==> config.mk <==
export PLATFORM = ihp-sg13g2
export DESIGN_NAME = mem_tg_chan_ctrl
export DESIGN_NICKNAME = d
export VERILOG_FILES = /design/src/rtl/tg_csr_pkg.sv /design/src/rtl/mem_tg_chan_fsm.sv /design/src/rtl/mem_tg_chan_ctrl.sv
export SDC_FILE = /design/constraint.sdc
export NUM_CORES = 1
export LEC_CHECK = 0
export BUFFER_PORTS_ARGS = -buffer_cell sg13g2_buf_2
export CAP_MARGIN = 10
export CORE_ASPECT_RATIO = 0.5
export CORE_MARGIN = 20
export CORE_UTILIZATION = 65
export CTS_CLUSTER_DIAMETER = 40
export DETAILED_ROUTE_END_ITERATION = 12
export GPL_ROUTABILITY_DRIVEN = 0
export PLACE_DENSITY = 0.94
export SLEW_MARGIN = 25
export SYNTH_ARGS = -nofsm -noshare
export SYNTH_HDL_FRONTEND = slang
export SYNTH_HIERARCHICAL = 1
export SYNTH_SLANG_ARGS = --single-unit
==> constraint.sdc <==
create_clock -name clk -period 1.9 [get_ports clk]
set_input_delay 0.19 -clock clk [delete_from_list [all_inputs] [get_ports clk]]
set_output_delay 0.19 -clock clk [all_outputs]
set_load 0.05 [all_outputs]
==> src/rtl/tg_csr_pkg.sv <==
// rtl/tg_csr_pkg.sv - shared types and constants for the memory traffic-generator CSR and run control
package tg_csr_pkg;

    localparam int M_CHANNEL = 4;
    localparam logic [31:0] TG_TIMEOUT_DEFAULT = 32'd100000000;

    typedef enum logic [1:0] {
        ST_IDLE  = 2'd0,
        ST_START = 2'd1,
        ST_RUN   = 2'd2,
        ST_DONE  = 2'd3
    } t_tg_chan_state;

    typedef struct packed {
        logic pass;
        logic fail;
        logic timeout;
        logic active;
    } t_tg_stat;

    typedef struct packed {
        logic [M_CHANNEL-1:0] init_n;
    } t_tg_ctrl;

endpackage

==> src/rtl/mem_tg_chan_fsm.sv <==
// rtl/mem_tg_chan_fsm.sv - one channel's launch/handshake FSM, watchdog counter and status flops
module mem_tg_chan_fsm
    import tg_csr_pkg::*;
#(
    parameter int unsigned        TO_W           = 32,
    parameter logic [TO_W-1:0]    TIMEOUT_CYCLES = TG_TIMEOUT_DEFAULT
) (
    input  logic       i_clk,
    input  logic       i_rst_n,
    input  logic       i_launch,
    input  logic       i_ready,
    input  logic       i_done,
    input  logic       i_fail,
    output logic       o_start,
    output logic       o_abort,
    output logic [3:0] o_stat
);

    localparam logic [TO_W-1:0] TO_LAST = TIMEOUT_CYCLES - {{(TO_W-1){1'b0}}, 1'b1};

    t_tg_chan_state  r_state, w_state_nxt;
    logic [TO_W-1:0] r_cnt, w_cnt_nxt;
    logic            r_pass, r_fail, r_timeout, r_abort;
    logic            w_pass_nxt, w_fail_nxt, w_timeout_nxt, w_abort_nxt;
    logic            w_running;
    logic            w_to_hit;
    t_tg_stat        w_stat;

    assign w_running = (r_state == ST_START) || (r_state == ST_RUN);
    assign w_to_hit  = (TIMEOUT_CYCLES != '0) && (r_cnt == TO_LAST) && w_running;

    always_ff @(posedge i_clk) begin
        if (!i_rst_n) begin
            r_state   <= ST_IDLE;
            r_cnt     <= '0;
            r_pass    <= 1'b0;
            r_fail    <= 1'b0;
            r_timeout <= 1'b0;
            r_abort   <= 1'b0;
        end else begin
            r_state   <= w_state_nxt;
            r_cnt     <= w_cnt_nxt;
            r_pass    <= w_pass_nxt;
            r_fail    <= w_fail_nxt;
            r_timeout <= w_timeout_nxt;
            r_abort   <= w_abort_nxt;
        end
    end

    always_comb begin
        w_state_nxt   = r_state;
        w_cnt_nxt     = r_cnt;
        w_pass_nxt    = r_pass;
        w_fail_nxt    = r_fail;
        w_timeout_nxt = r_timeout;
        w_abort_nxt   = 1'b0;

        // Saturating: with the watchdog disabled a long run must not wrap back through zero.
        if (w_running && (r_cnt != '1)) begin
            w_cnt_nxt = r_cnt + 1'b1;
        end

        case (r_state)
            ST_IDLE, ST_DONE: begin
                if (i_launch) begin
                    w_state_nxt   = ST_START;
                    w_cnt_nxt     = '0;
                    w_pass_nxt    = 1'b0;
                    w_fail_nxt    = 1'b0;
                    w_timeout_nxt = 1'b0;
                end
            end
            ST_START: begin
                if (w_to_hit) begin
                    w_state_nxt   = ST_DONE;
                    w_timeout_nxt = 1'b1;
                    w_abort_nxt   = 1'b1;
                end else if (i_ready) begin
                    w_state_nxt = ST_RUN;
                end
            end
            ST_RUN: begin
                // A completion landing on the deadline cycle still counts as a real result.
                if (i_done) begin
                    w_state_nxt = ST_DONE;
                    w_pass_nxt  = ~i_fail;
                    w_fail_nxt  = i_fail;
                end else if (w_to_hit) begin
                    w_state_nxt   = ST_DONE;
                    w_timeout_nxt = 1'b1;
                    w_abort_nxt   = 1'b1;
                end
            end
            default: begin
                w_state_nxt = ST_IDLE;
            end
        endcase
    end

    assign w_stat.pass    = r_pass;
    assign w_stat.fail    = r_fail;
    assign w_stat.timeout = r_timeout;
    assign w_stat.active  = w_running;

    assign o_start = (r_state == ST_START);
    assign o_abort = r_abort;
    assign o_stat  = w_stat;

endmodule

==> src/rtl/mem_tg_chan_ctrl.sv <==
// rtl/mem_tg_chan_ctrl.sv - per-channel run controller between the TG CSR block and the TG cores
module mem_tg_chan_ctrl
    import tg_csr_pkg::*;
#(
    parameter int unsigned     M_CHANNEL      = tg_csr_pkg::M_CHANNEL,
    parameter int unsigned     TO_W           = 32,
    parameter logic [TO_W-1:0] TIMEOUT_CYCLES = TG_TIMEOUT_DEFAULT
) (
    input  logic                   clk,
    input  logic                   rst_n,
    input  logic                   csr_ctrl_wr,
    input  logic [M_CHANNEL-1:0]   csr_ctrl_init_n,
    output logic [M_CHANNEL-1:0]   tg_start,
    input  logic [M_CHANNEL-1:0]   tg_ready,
    input  logic [M_CHANNEL-1:0]   tg_done,
    input  logic [M_CHANNEL-1:0]   tg_fail,
    output logic [M_CHANNEL-1:0]   tg_abort,
    output logic [4*M_CHANNEL-1:0] csr_tg_stat
);

    logic [M_CHANNEL-1:0] w_launch;

    // init_n is active-low: a 0 bit requests a run on that channel.
    assign w_launch = {M_CHANNEL{csr_ctrl_wr}} & ~csr_ctrl_init_n;

    for (genvar g = 0; g < M_CHANNEL; g++) begin : g_chan
        logic [3:0] w_stat;

        mem_tg_chan_fsm #(
            .TO_W           (TO_W),
            .TIMEOUT_CYCLES (TIMEOUT_CYCLES)
        ) u_chan (
            .i_clk    (clk),
            .i_rst_n  (rst_n),
            .i_launch (w_launch[g]),
            .i_ready  (tg_ready[g]),
            .i_done   (tg_done[g]),
            .i_fail   (tg_fail[g]),
            .o_start  (tg_start[g]),
            .o_abort  (tg_abort[g]),
            .o_stat   (w_stat)
        );

        assign csr_tg_stat[4*g +: 4] = w_stat;
    end

endmodule

==> out/metrics.cfg, run 1 <==
[setup_path]
crit_path_end = g_chan[1].u_chan/r_cnt[4]
worstReg2RegEnd = g_chan[1].u_chan/r_cnt[4]
reg2reg_depth = 6
critPathSlowestCell = or4_1
crit_buf_inv = 1
cpLargestDelayFamily = simple AND/OR/NAND/NOR gates
slowest_delay_ps = 360
crit_cells = 6
critPathArrivalTime_ps = 2010
r2r_setup_slack_ps = 120
crit_chain = nand4_1 > or4_1 > nor2_1 > buf_1 > nand2_1 > a221oi_1
path_class = reg2reg
end_kind = flip-flop
worstPathRequired_ps = 2130
r2r_start = g_chan[1].u_chan/r_cnt[20]
path_max_fanout = 8
worstSetupStartpoint = g_chan[1].u_chan/r_cnt[20]
start_kind = flip-flop

[finish]
fillCellCount = 801
drive_gt1_frac = 0.114
finalNetCount = 1254
most-common-layout-cells = dfrbpq_1 (152), tiehi (152), nor2_1 (90)
n_antenna_cell = 0
area_growth_pct = 17.7

[power]
seq_power_share = 0.523
p_switching_mw = 1.46
fin_total_pwr_mw = 8.44
swShare = 0.173
p_leak_nw = 427
clkPwrFrac = 0.434
vdd_drop_max_v = 0.00696
combinationalPowerShare = 0.043
power_density_nw_per_um2 = 448
p_int_mw = 6.98

[floorplanning]
taps = 0
start_util = 0.683
fp-row-count = 28
boundaryPins = 43
die-area_um2 = 39500
fp.dieH_um = 151
core_um2 = 23400
die_w_um = 262

[job]
drv_cap = 0

[sta]
rsz0062_at_grt = no
max_slew.worst_pin.slew_ps = 506
drv_fanout = 1
setup_violations = 0
max_slew_margin = 0.798
finalCritPeriodShare = 0.939
max_freq_mhz = 560
drv_slew = 0
hold_viol = 0
skew_ps = 16.5
fin_crit_ps = 1780
tns_ps = 0

[clock_tree]
cts.clk_slew.worst_paths_ps = 30
post_cts_resized = 0
clk_latency_ps = 380
cts_max_level = 5
cts_root_buffer = buf_8
cts_tree = done
numCtsBuffers = 49
cts.path.max_buffers = 3
numClockSinks = 152

[run_status]
status = finished, violations left
violations = fanout limit

[grt]
grt_usage = 0.111
grt_overflow = 0
antenna_found_initial = 0
grt_pass1_wl_um = 53000
grt_pass1_vias = 8170
grt_max_degree = 17

[worst_hold_path]
holdCritStartpoint = tg_ready[2]
hold_depth = 3
hp-class = in2reg

[route]
wirelength_um = 33100
first_pass_iters = 5
dr_wl_metal3_um = 12100
wl_metal4_um = 3440
viasPerCell = 7.03
drc_errors = 0
wl_metal2_um = 17500
wl_per_cell_um = 26.7
ant_nets = 0
via_count = 8719
drt_iter0_drc = 934

[yosys]
synth_flop_cell = dfrbpq_1
synth_cells = 996
yosys_warnings = 7
synthesis.area_um2 = 16000
synth-seq-cells = 152
synth_cell_type_count = 38
synth.avg_cell_area_um2 = 16.1
ys_seq_area_frac = 0.466

[placed_design]
portBuffers = 42
dp_hpwl_um = 21200

-- layout make-up --
type / instances / area, um2 / area share
Sequential cell: 152 / 7450 / 0.396
Clock inverter: 8 / 43.5 / 0.00231
Multi-Input combinational cell: 736 / 7680 / 0.408
Clock buffer: 49 / 1500 / 0.0799
Tie cell: 152 / 1100 / 0.0586
Inverter: 54 / 298 / 0.0158
Timing Repair Buffer: 90 / 749 / 0.0398
-- state kept, by name, summed over array words and instances (netlist names) --
signal	flops
g_chan.u_chan/o_abort	4
g_chan.u_chan/r_cnt	128
g_chan.u_chan/r_fail	4
g_chan.u_chan/r_pass	4
g_chan.u_chan/r_state	8
g_chan.u_chan/r_timeout	4
-- kinds of logic (layout without fill, tap and decap cells) --
| logic type | count (synthesis) | after routing | share of synthesized area |
|---|---|---|---|
| AO/OA/AOI/OAI | 187 | 187 | 0.112 |
| other | 4 | 152 | 0.00182 |
| flip-flops | 152 | 152 | 0.466 |
| multiplexers | 13 | 13 | 0.0148 |
| buffers and inverters | 104 | 201 | 0.0522 |
| XOR/XNOR | 40 | 40 | 0.0363 |
| AND/OR/NAND/NOR | 496 | 496 | 0.317 |
-- tightest hold or removal path: stages --
cell and delay (ps):
buf_2 60, o21ai_1 100, a21oi_1 60
-- through the flow --
step | cells | hold slack [ps] | util | setup slack [ps] | instance area [um2]
after floorplan | 1144 | 260 | - | 638 | 17100
after global placement | 1182 | 278 | 0.737 | 369 | 17300
after detailed placement | 1182 | 288 | 0.737 | 250 | 17300
after CTS | 1240 | 51.6 | 0.803 | 174 | 18800
after global routing | 1241 | 58.0 | 0.804 | 31.4 | 18800
final | 1241 | 69.7 | 0.804 | 116 | 18800
-- Yosys cell counts (all sizes together), types with 20 or more instances --
master | instances | area, um2
a21oi | 86 | 791
and2 | 33 | 299
and3 | 23 | 292
and4 | 29 | 432
buf | 50 | 537
dfrbpq | 152 | 7450
inv | 54 | 298
nand2 | 51 | 370
nand3 | 45 | 408
nand4 | 52 | 566
nor2 | 90 | 653
nor2b | 20 | 196
nor3 | 37 | 379
nor4 | 44 | 599
o21ai | 76 | 689
or3 | 32 | 432
xnor2 | 35 | 508
-- per-layer routing --
metal,track usage,vias to the layer above,part of all wire
Metal5,0,-,0.0014
Metal3,0.143,637,0.37
Metal1,-,4040,-
Metal4,0.0138,16,0.10
Metal2,0.313,4026,0.53
-- worst min-delay path by stage --
| stage | slack (ps) | end |
|---|---|---|
| after floorplan | 260 | g_chan[3].u_chan/r_timeout |
| after global placement | 280 | g_chan[3].u_chan/r_timeout |
| after detailed placement | 290 | g_chan[3].u_chan/r_timeout |
| after CTS | 50 | g_chan[2].u_chan/r_state[1] |
| after global routing | 60 | g_chan[2].u_chan/r_state[1] |
| final | 70 | g_chan[2].u_chan/r_state[1] |
-- timing repair --
action                                  CTS  global route
hold buffers                              1             0
endpoints found under the setup margin    0             2
endpoints found under the hold margin     2             0
setup buffers                             0             1
-- power groups by stage --
stage	clock [mW]	sequential (mW)	combinational [mW]
3_3_place_gp	0	4.44	0.317
5_1_grt	3.82	4.41	0.393
3_5_place_dp	0	4.44	0.329
4_1_cts	3.66	4.41	0.344
2_1_floorplan	0	4.43	0.232
6_report	3.67	4.41	0.361
Note: power is estimated with default switching activity, not from simulation.
==> inputs of run 2 (changes only) <==
--- a/config.mk
+++ b/config.mk
@@ -13,6 +13,7 @@
 export CTS_CLUSTER_DIAMETER = 40
 export DETAILED_ROUTE_END_ITERATION = 12
 export GPL_ROUTABILITY_DRIVEN = 0
+export MAX_ROUTING_LAYER = Metal4
 export PLACE_DENSITY = 0.94
 export SLEW_MARGIN = 25
 export SYNTH_ARGS = -nofsm -noshare
==> run 2 against run 1 <==
Effect of this change:
- the run still ends with fanout limit unresolved
- first-iteration DRC count up 6.9%
- cell area unchanged
- sequential power about the same
- routed wire length down 0.30%
- critical path depth unchanged
- setup slack better by 19 ps
- sequential cell count unchanged
- sequential share of layout area unchanged
- register-to-register slack better by 20 ps
- via count about the same
- utilization unchanged
- combinational power about the same
==> out/metrics.cfg, run 2 (synthesized netlist as in run 1, its figures left out) <==
[sta]
hold_ws_ps = 69.7  ; about the same
setup_violations = 0  ; unchanged
finalCritPeriodShare = 0.929  ; was 0.939
drv_fanout = 1  ; unchanged
rsz0062_at_grt = no  ; unchanged
drv_slew = 0  ; unchanged
max_slew_margin = 0.810  ; was 0.798
tns_ps = 0  ; unchanged
hold_viol = 0  ; unchanged
setup_slack_ps = 135  ; was 116 ps
max_freq_mhz = 567  ; was 560 MHz
max_slew.worst_pin.slew_ps = 476  ; was 506 ps
fin_crit_ps = 1770  ; was 1780 ps
skew_ps = 10.1  ; was 16.5 ps

[clock_tree]
cts_root_buffer = buf_8  ; unchanged
numClockSinks = 152  ; unchanged
cts.path.max_buffers = 3  ; unchanged
cts.clk_slew.worst_paths_ps = 30  ; about the same
numCtsBuffers = 49  ; unchanged
cts_max_level = 5  ; unchanged
clk_latency_ps = 380  ; about the same
cts_tree = done  ; unchanged

[route]
dr_wl_metal3_um = 12000  ; was 12100 um
first_pass_iters = 5  ; unchanged
drc_errors = 0  ; unchanged
wl_metal2_um = 17400  ; was 17500 um
wirelength_um = 33000  ; was 33100 um
viasPerCell = 7.02  ; was 7.03
drt_iter0_drc = 998  ; was 934
wl_per_cell_um = 26.6  ; was 26.7 um
ant_nets = 0  ; unchanged
wl_metal4_um = 3550  ; was 3440 um
via_count = 8714  ; was 8719

[finish]
area_growth_pct = 17.7  ; unchanged
top_regs = g_chan.u_chan/r_cnt (128), g_chan.u_chan/r_state (8)  ; unchanged
fillCellCount = 801  ; unchanged
drive_gt1_frac = 0.114  ; unchanged
top_register = g_chan.u_chan/r_cnt  ; unchanged
finalNetCount = 1254  ; unchanged
largest_reg_flops = 128  ; unchanged
final_cells = 1241  ; unchanged
finalInstanceArea_um2 = 18800  ; unchanged
n_antenna_cell = 0  ; unchanged
most-common-layout-cells = dfrbpq_1 (152), tiehi (152), nor2_1 (90)  ; unchanged
fin_util = 0.804  ; unchanged

[power]
swShare = 0.173  ; about the same
combinationalPowerShare = 0.043  ; about the same
p_switching_mw = 1.46  ; about the same
p_leak_nw = 427  ; unchanged
vdd_drop_max_v = 0.00702  ; was 0.00696 V
clkPwrFrac = 0.435  ; was 0.434
p_int_mw = 6.98  ; about the same
fin_total_pwr_mw = 8.44  ; about the same
seq_power_share = 0.523  ; about the same
power_density_nw_per_um2 = 448  ; about the same

[job]
drv_cap = 0  ; unchanged

[floorplanning]
core_um2 = 23400  ; unchanged
taps = 0  ; unchanged
die_w_um = 262  ; unchanged
die-area_um2 = 39500  ; unchanged
start_util = 0.683  ; unchanged
fp.dieH_um = 151  ; unchanged
fp-row-count = 28  ; unchanged
boundaryPins = 43  ; unchanged

[grt]
grt_usage = 0.155  ; was 0.111
grt_overflow = 0  ; unchanged
grt_pass1_wl_um = 53200  ; was 53000 um
grt_max_degree = 17  ; unchanged
antenna_found_initial = 0  ; unchanged
grt_pass1_vias = 8209  ; was 8170

[placed_design]
place_ws_ps = 250  ; unchanged
dp_cells = 1182  ; unchanged
dp_hpwl_um = 21200  ; unchanged
placed_cell_area_um2 = 17300  ; unchanged
portBuffers = 42  ; unchanged

[setup_path]
worstPathRequired_ps = 2120  ; was 2130 ps
path_max_fanout = 8  ; unchanged
critPathArrivalTime_ps = 1990  ; was 2010 ps
path_class = reg2reg  ; unchanged
end_kind = flip-flop  ; unchanged
start_kind = flip-flop  ; unchanged

[run_status]
violations = fanout limit  ; unchanged
status = finished, violations left  ; unchanged

[worst_hold_path]
hp-class = in2reg  ; unchanged

run 2: cell counts in the layout (fill, tap and decap cells not counted):
No cell type changed its count.
run 2: final timing paths:
kind	from	to	slack, ps	cells after the start
worst max-delay path	g_chan[1].u_chan/r_cnt[20]	g_chan[1].u_chan/r_cnt[4]	130	6
worst min-delay path	tg_ready[2]	g_chan[2].u_chan/r_state[1]	70	3
worst max register to register	g_chan[1].u_chan/r_cnt[20]	g_chan[1].u_chan/r_cnt[4]	130	6
worst min register to register	g_chan[2].u_chan/r_cnt[6]	g_chan[2].u_chan/r_cnt[6]	300	2
run 2: final cells by class:
class                           instances  area [um2]  share of cell area
Inverter                               54         298              0.0158
Tie cell                              152        1100              0.0586
Clock buffer                           49        1500              0.0799
Clock inverter                          8        43.5             0.00231
Multi-Input combinational cell        736        7680               0.408
Sequential cell                       152        7450               0.396
Timing Repair Buffer                   90         749              0.0398
run 2: timing repair:
item                       4_1_cts  5_1_grt
setup buffers                    0        1
setup endpoints to repair        0        2
gates resized for setup          0        0
hold buffers                     1        0
hold endpoints to repair         2        0
run 2: power groups by stage:
| stage | logic [mW] | registers, mW | clock network [mW] |
|---|---|---|---|
| floorplan | 0.232 | 4.43 | 0 |
| global placement | 0.317 | 4.44 | 0 |
| detailed placement | 0.329 | 4.44 | 0 |
| CTS | 0.344 | 4.41 | 3.66 |
| global route | 0.392 | 4.41 | 3.82 |
| finish | 0.359 | 4.41 | 3.67 |
run 2: critical path, stage by stage (launching register included):
cell and delay (ps):
dfrbpq_1 230, nand4_1 320, or4_1 360, nor2_1 200, buf_1 220, nand2_1 90, a221oi_1 190
run 2: per-layer routing:
layer   part of all wire  up-vias  global-route usage
Metal5                 0        -                   -
Metal4              0.11        0              0.0147
Metal3              0.36      677               0.143
Metal2              0.53     3995               0.311
Metal1                 -     4042                   -
==> inputs of run 3 (changes only) <==
--- a/config.mk
+++ b/config.mk
@@ -15,6 +15,7 @@
 export GPL_ROUTABILITY_DRIVEN = 0
 export MAX_ROUTING_LAYER = Metal4
 export PLACE_DENSITY = 0.94
+export SETUP_SLACK_MARGIN = 0.3
 export SLEW_MARGIN = 25
 export SYNTH_ARGS = -nofsm -noshare
 export SYNTH_HDL_FRONTEND = slang
==> run 3 against run 2 <==
Effect of this change:
- clock-buffer cell count unchanged
- the run still ends with fanout limit unresolved
- final cell count is 2.8% higher
- first-iteration DRC count rose by 5.8%
- global-route usage shrank 0.058 points
- critical path type unchanged
- combinational power rose by 4%
- largest cell class unchanged
- maximum frequency grew 13%
- critical endpoint unchanged
- clock skew grew 1.4 ps
==> out/metrics.cfg, run 3 (synthesized netlist as in run 1, its figures left out) <==
[job]
drv_cap = 0  ; unchanged

[finish]
drive_gt1_frac = 0.124  ; was 0.114
most-common-layout-cells = dfrbpq_1 (152), tiehi (152), nor2_1 (89)  ; was dfrbpq_1 (152), tiehi (152), nor2_1 (90)
top_register = g_chan.u_chan/r_cnt  ; unchanged
final-seq-area_um2 = 7450  ; unchanged
largest_reg_flops = 128  ; unchanged
fillCellCount = 732  ; was 801
multi_input_comb_area_um2 = 7700  ; was 7680 um2
n_antenna_cell = 0  ; unchanged
top_regs = g_chan.u_chan/r_cnt (128), g_chan.u_chan/r_state (8)  ; unchanged
finalNetCount = 1289  ; was 1254
fin_util = 0.818  ; was 0.804
area_growth_pct = 19.8  ; was 17.7%

[sta]
hold_viol = 0  ; unchanged
max_slew_margin = 0.816  ; was 0.810
drv_fanout = 1  ; unchanged
setup_violations = 0  ; unchanged
finalCritPeriodShare = 0.820  ; was 0.929
fin_crit_ps = 1560  ; was 1770 ps
tns_ps = 0  ; unchanged
max_slew.worst_pin.slew_ps = 462  ; was 476 ps
drv_slew = 0  ; unchanged
setup_slack_ps = 342  ; was 135 ps
rsz0062_at_grt = yes  ; was no
max_freq_mhz = 642  ; was 567 MHz
skew_ps = 11.4  ; was 10.1 ps

[power]
power_density_nw_per_um2 = 442  ; was 448 nW/um2
vdd_drop_max_v = 0.00759  ; was 0.00702 V
p_leak_nw = 419  ; was 427 nW

[floorplanning]
taps = 0  ; unchanged
boundaryPins = 43  ; unchanged
die-area_um2 = 39500  ; unchanged
fp-row-count = 28  ; unchanged
start_util = 0.683  ; unchanged
fp.dieH_um = 151  ; unchanged
core_um2 = 23400  ; unchanged
die_w_um = 262  ; unchanged

[route]
first_pass_iters = 5  ; unchanged
drt_iter0_drc = 1056  ; was 998
wl_per_cell_um = 27.4  ; was 26.6 um
viasPerCell = 7.07  ; was 7.02
ant_nets = 0  ; unchanged
drc_errors = 0  ; unchanged
via_count = 9021  ; was 8714
wirelength_um = 35000  ; was 33000 um

[setup_path]
r2r_start = g_chan[1].u_chan/r_cnt[28]  ; was g_chan[1].u_chan/r_cnt[20]
worstSetupStartpoint = g_chan[1].u_chan/r_cnt[28]  ; was g_chan[1].u_chan/r_cnt[20]
worstPathRequired_ps = 2120  ; about the same
path_class = reg2reg  ; unchanged
end_kind = flip-flop  ; unchanged
reg2reg_depth = 6  ; unchanged
r2r_setup_slack_ps = 340  ; was 130 ps
critPathArrivalTime_ps = 1780  ; was 1990 ps
path_max_fanout = 8  ; unchanged
worstReg2RegEnd = g_chan[1].u_chan/r_cnt[4]  ; unchanged
start_kind = flip-flop  ; unchanged

[worst_hold_path]
hold_depth = 3  ; unchanged
holdCritStartpoint = tg_ready[2]  ; unchanged
hp-class = in2reg  ; unchanged
holdPathEnd = g_chan[2].u_chan/r_state[1]  ; unchanged

[placed_design]
portBuffers = 42  ; unchanged
dp_hpwl_um = 21200  ; unchanged
place_ws_ps = 250  ; unchanged

[clock_tree]
numCtsBuffers = 49  ; unchanged
cts.clk_slew.worst_paths_ps = 30  ; about the same
cts_root_buffer = buf_8  ; unchanged
cts_tree = done  ; unchanged
clk_latency_ps = 380  ; about the same
cts.path.max_buffers = 3  ; unchanged
numClockSinks = 152  ; unchanged
cts_max_level = 5  ; unchanged

[run_status]
status = finished, violations left  ; unchanged
violations = fanout limit  ; unchanged

[grt]
grt_usage = 0.154  ; was 0.155
grt_max_degree = 17  ; unchanged
grt_overflow = 0  ; unchanged
grt_pass1_wl_um = 52900  ; was 53200 um
grt_pass1_vias = 8238  ; was 8209
antenna_found_initial = 0  ; unchanged

-- run 3: through the flow --
stage / area (um2) / total power, mW / hold slack (ps) / std cells
finish: 19200 / 8.46 / 67.6 / 1276
global route: 19200 / 8.64 / 69.2 / 1276
CTS: 18900 / 8.41 / 51.6 / 1249
detailed placement: 17300 / 4.77 / 288 / 1182
global placement: 17300 / 4.76 / 278 / 1182
floorplan: 17100 / 4.67 / 260 / 1144
-- run 3: worst max-delay path by stage --
| stage | endpoint | slack (ps) | depth (start not counted) |
|---|---|---|---|
| 2_1_floorplan | g_chan[1].u_chan/r_cnt[26] | 640 | 6 |
| 3_3_place_gp | g_chan[1].u_chan/r_cnt[3] | 370 | 6 |
| 3_5_place_dp | g_chan[1].u_chan/r_cnt[22] | 250 | 6 |
| 4_1_cts | g_chan[1].u_chan/r_cnt[4] | 290 | 6 |
| 5_1_grt | g_chan[3].u_chan/r_cnt[7] | 260 | 6 |
| 6_report | g_chan[1].u_chan/r_cnt[4] | 340 | 6 |
-- run 3: worst max-delay path: stages (launching register included) --
cell and delay [ps]:
dfrbpq_1 260, nand4_1 220, or4_1 310, nor2_2 150, buf_1 200, nand2_1 90, a221oi_1 180
-- run 3: routing by layer --
| metal | wire (um) | track usage | vias up |
|---|---|---|---|
| Metal4 | 4170 | 0.0141 | 0 |
| Metal3 | 12600 | 0.141 | 768 |
| Metal1 | - | - | 4106 |
| Metal5 | 0 | - | - |
| Metal2 | 18200 | 0.312 | 4147 |
-- run 3: repair_timing --
item,4_1_cts,5_1_grt
setup buffers,9,27
gates cloned,0,0
setup endpoints to repair,25,69
hold buffers,1,0
resized for setup,0,5
hold endpoints to repair,2,0
pin swaps,6,9
-- run 3: area by class of cell --
cell class	count	area share
Multi-Input combinational cell	736	0.402
Clock inverter	8	0.00227
Clock buffer	49	0.0785
Tie cell	152	0.0576
Inverter	54	0.0156
Timing Repair Buffer	125	0.0549
Sequential cell	152	0.389
-- run 3: report_power, final --
part	switching (mW)	internal, mW
sequential	0.0303	4.38
combinational	0.273	0.102
clock	1.16	2.51
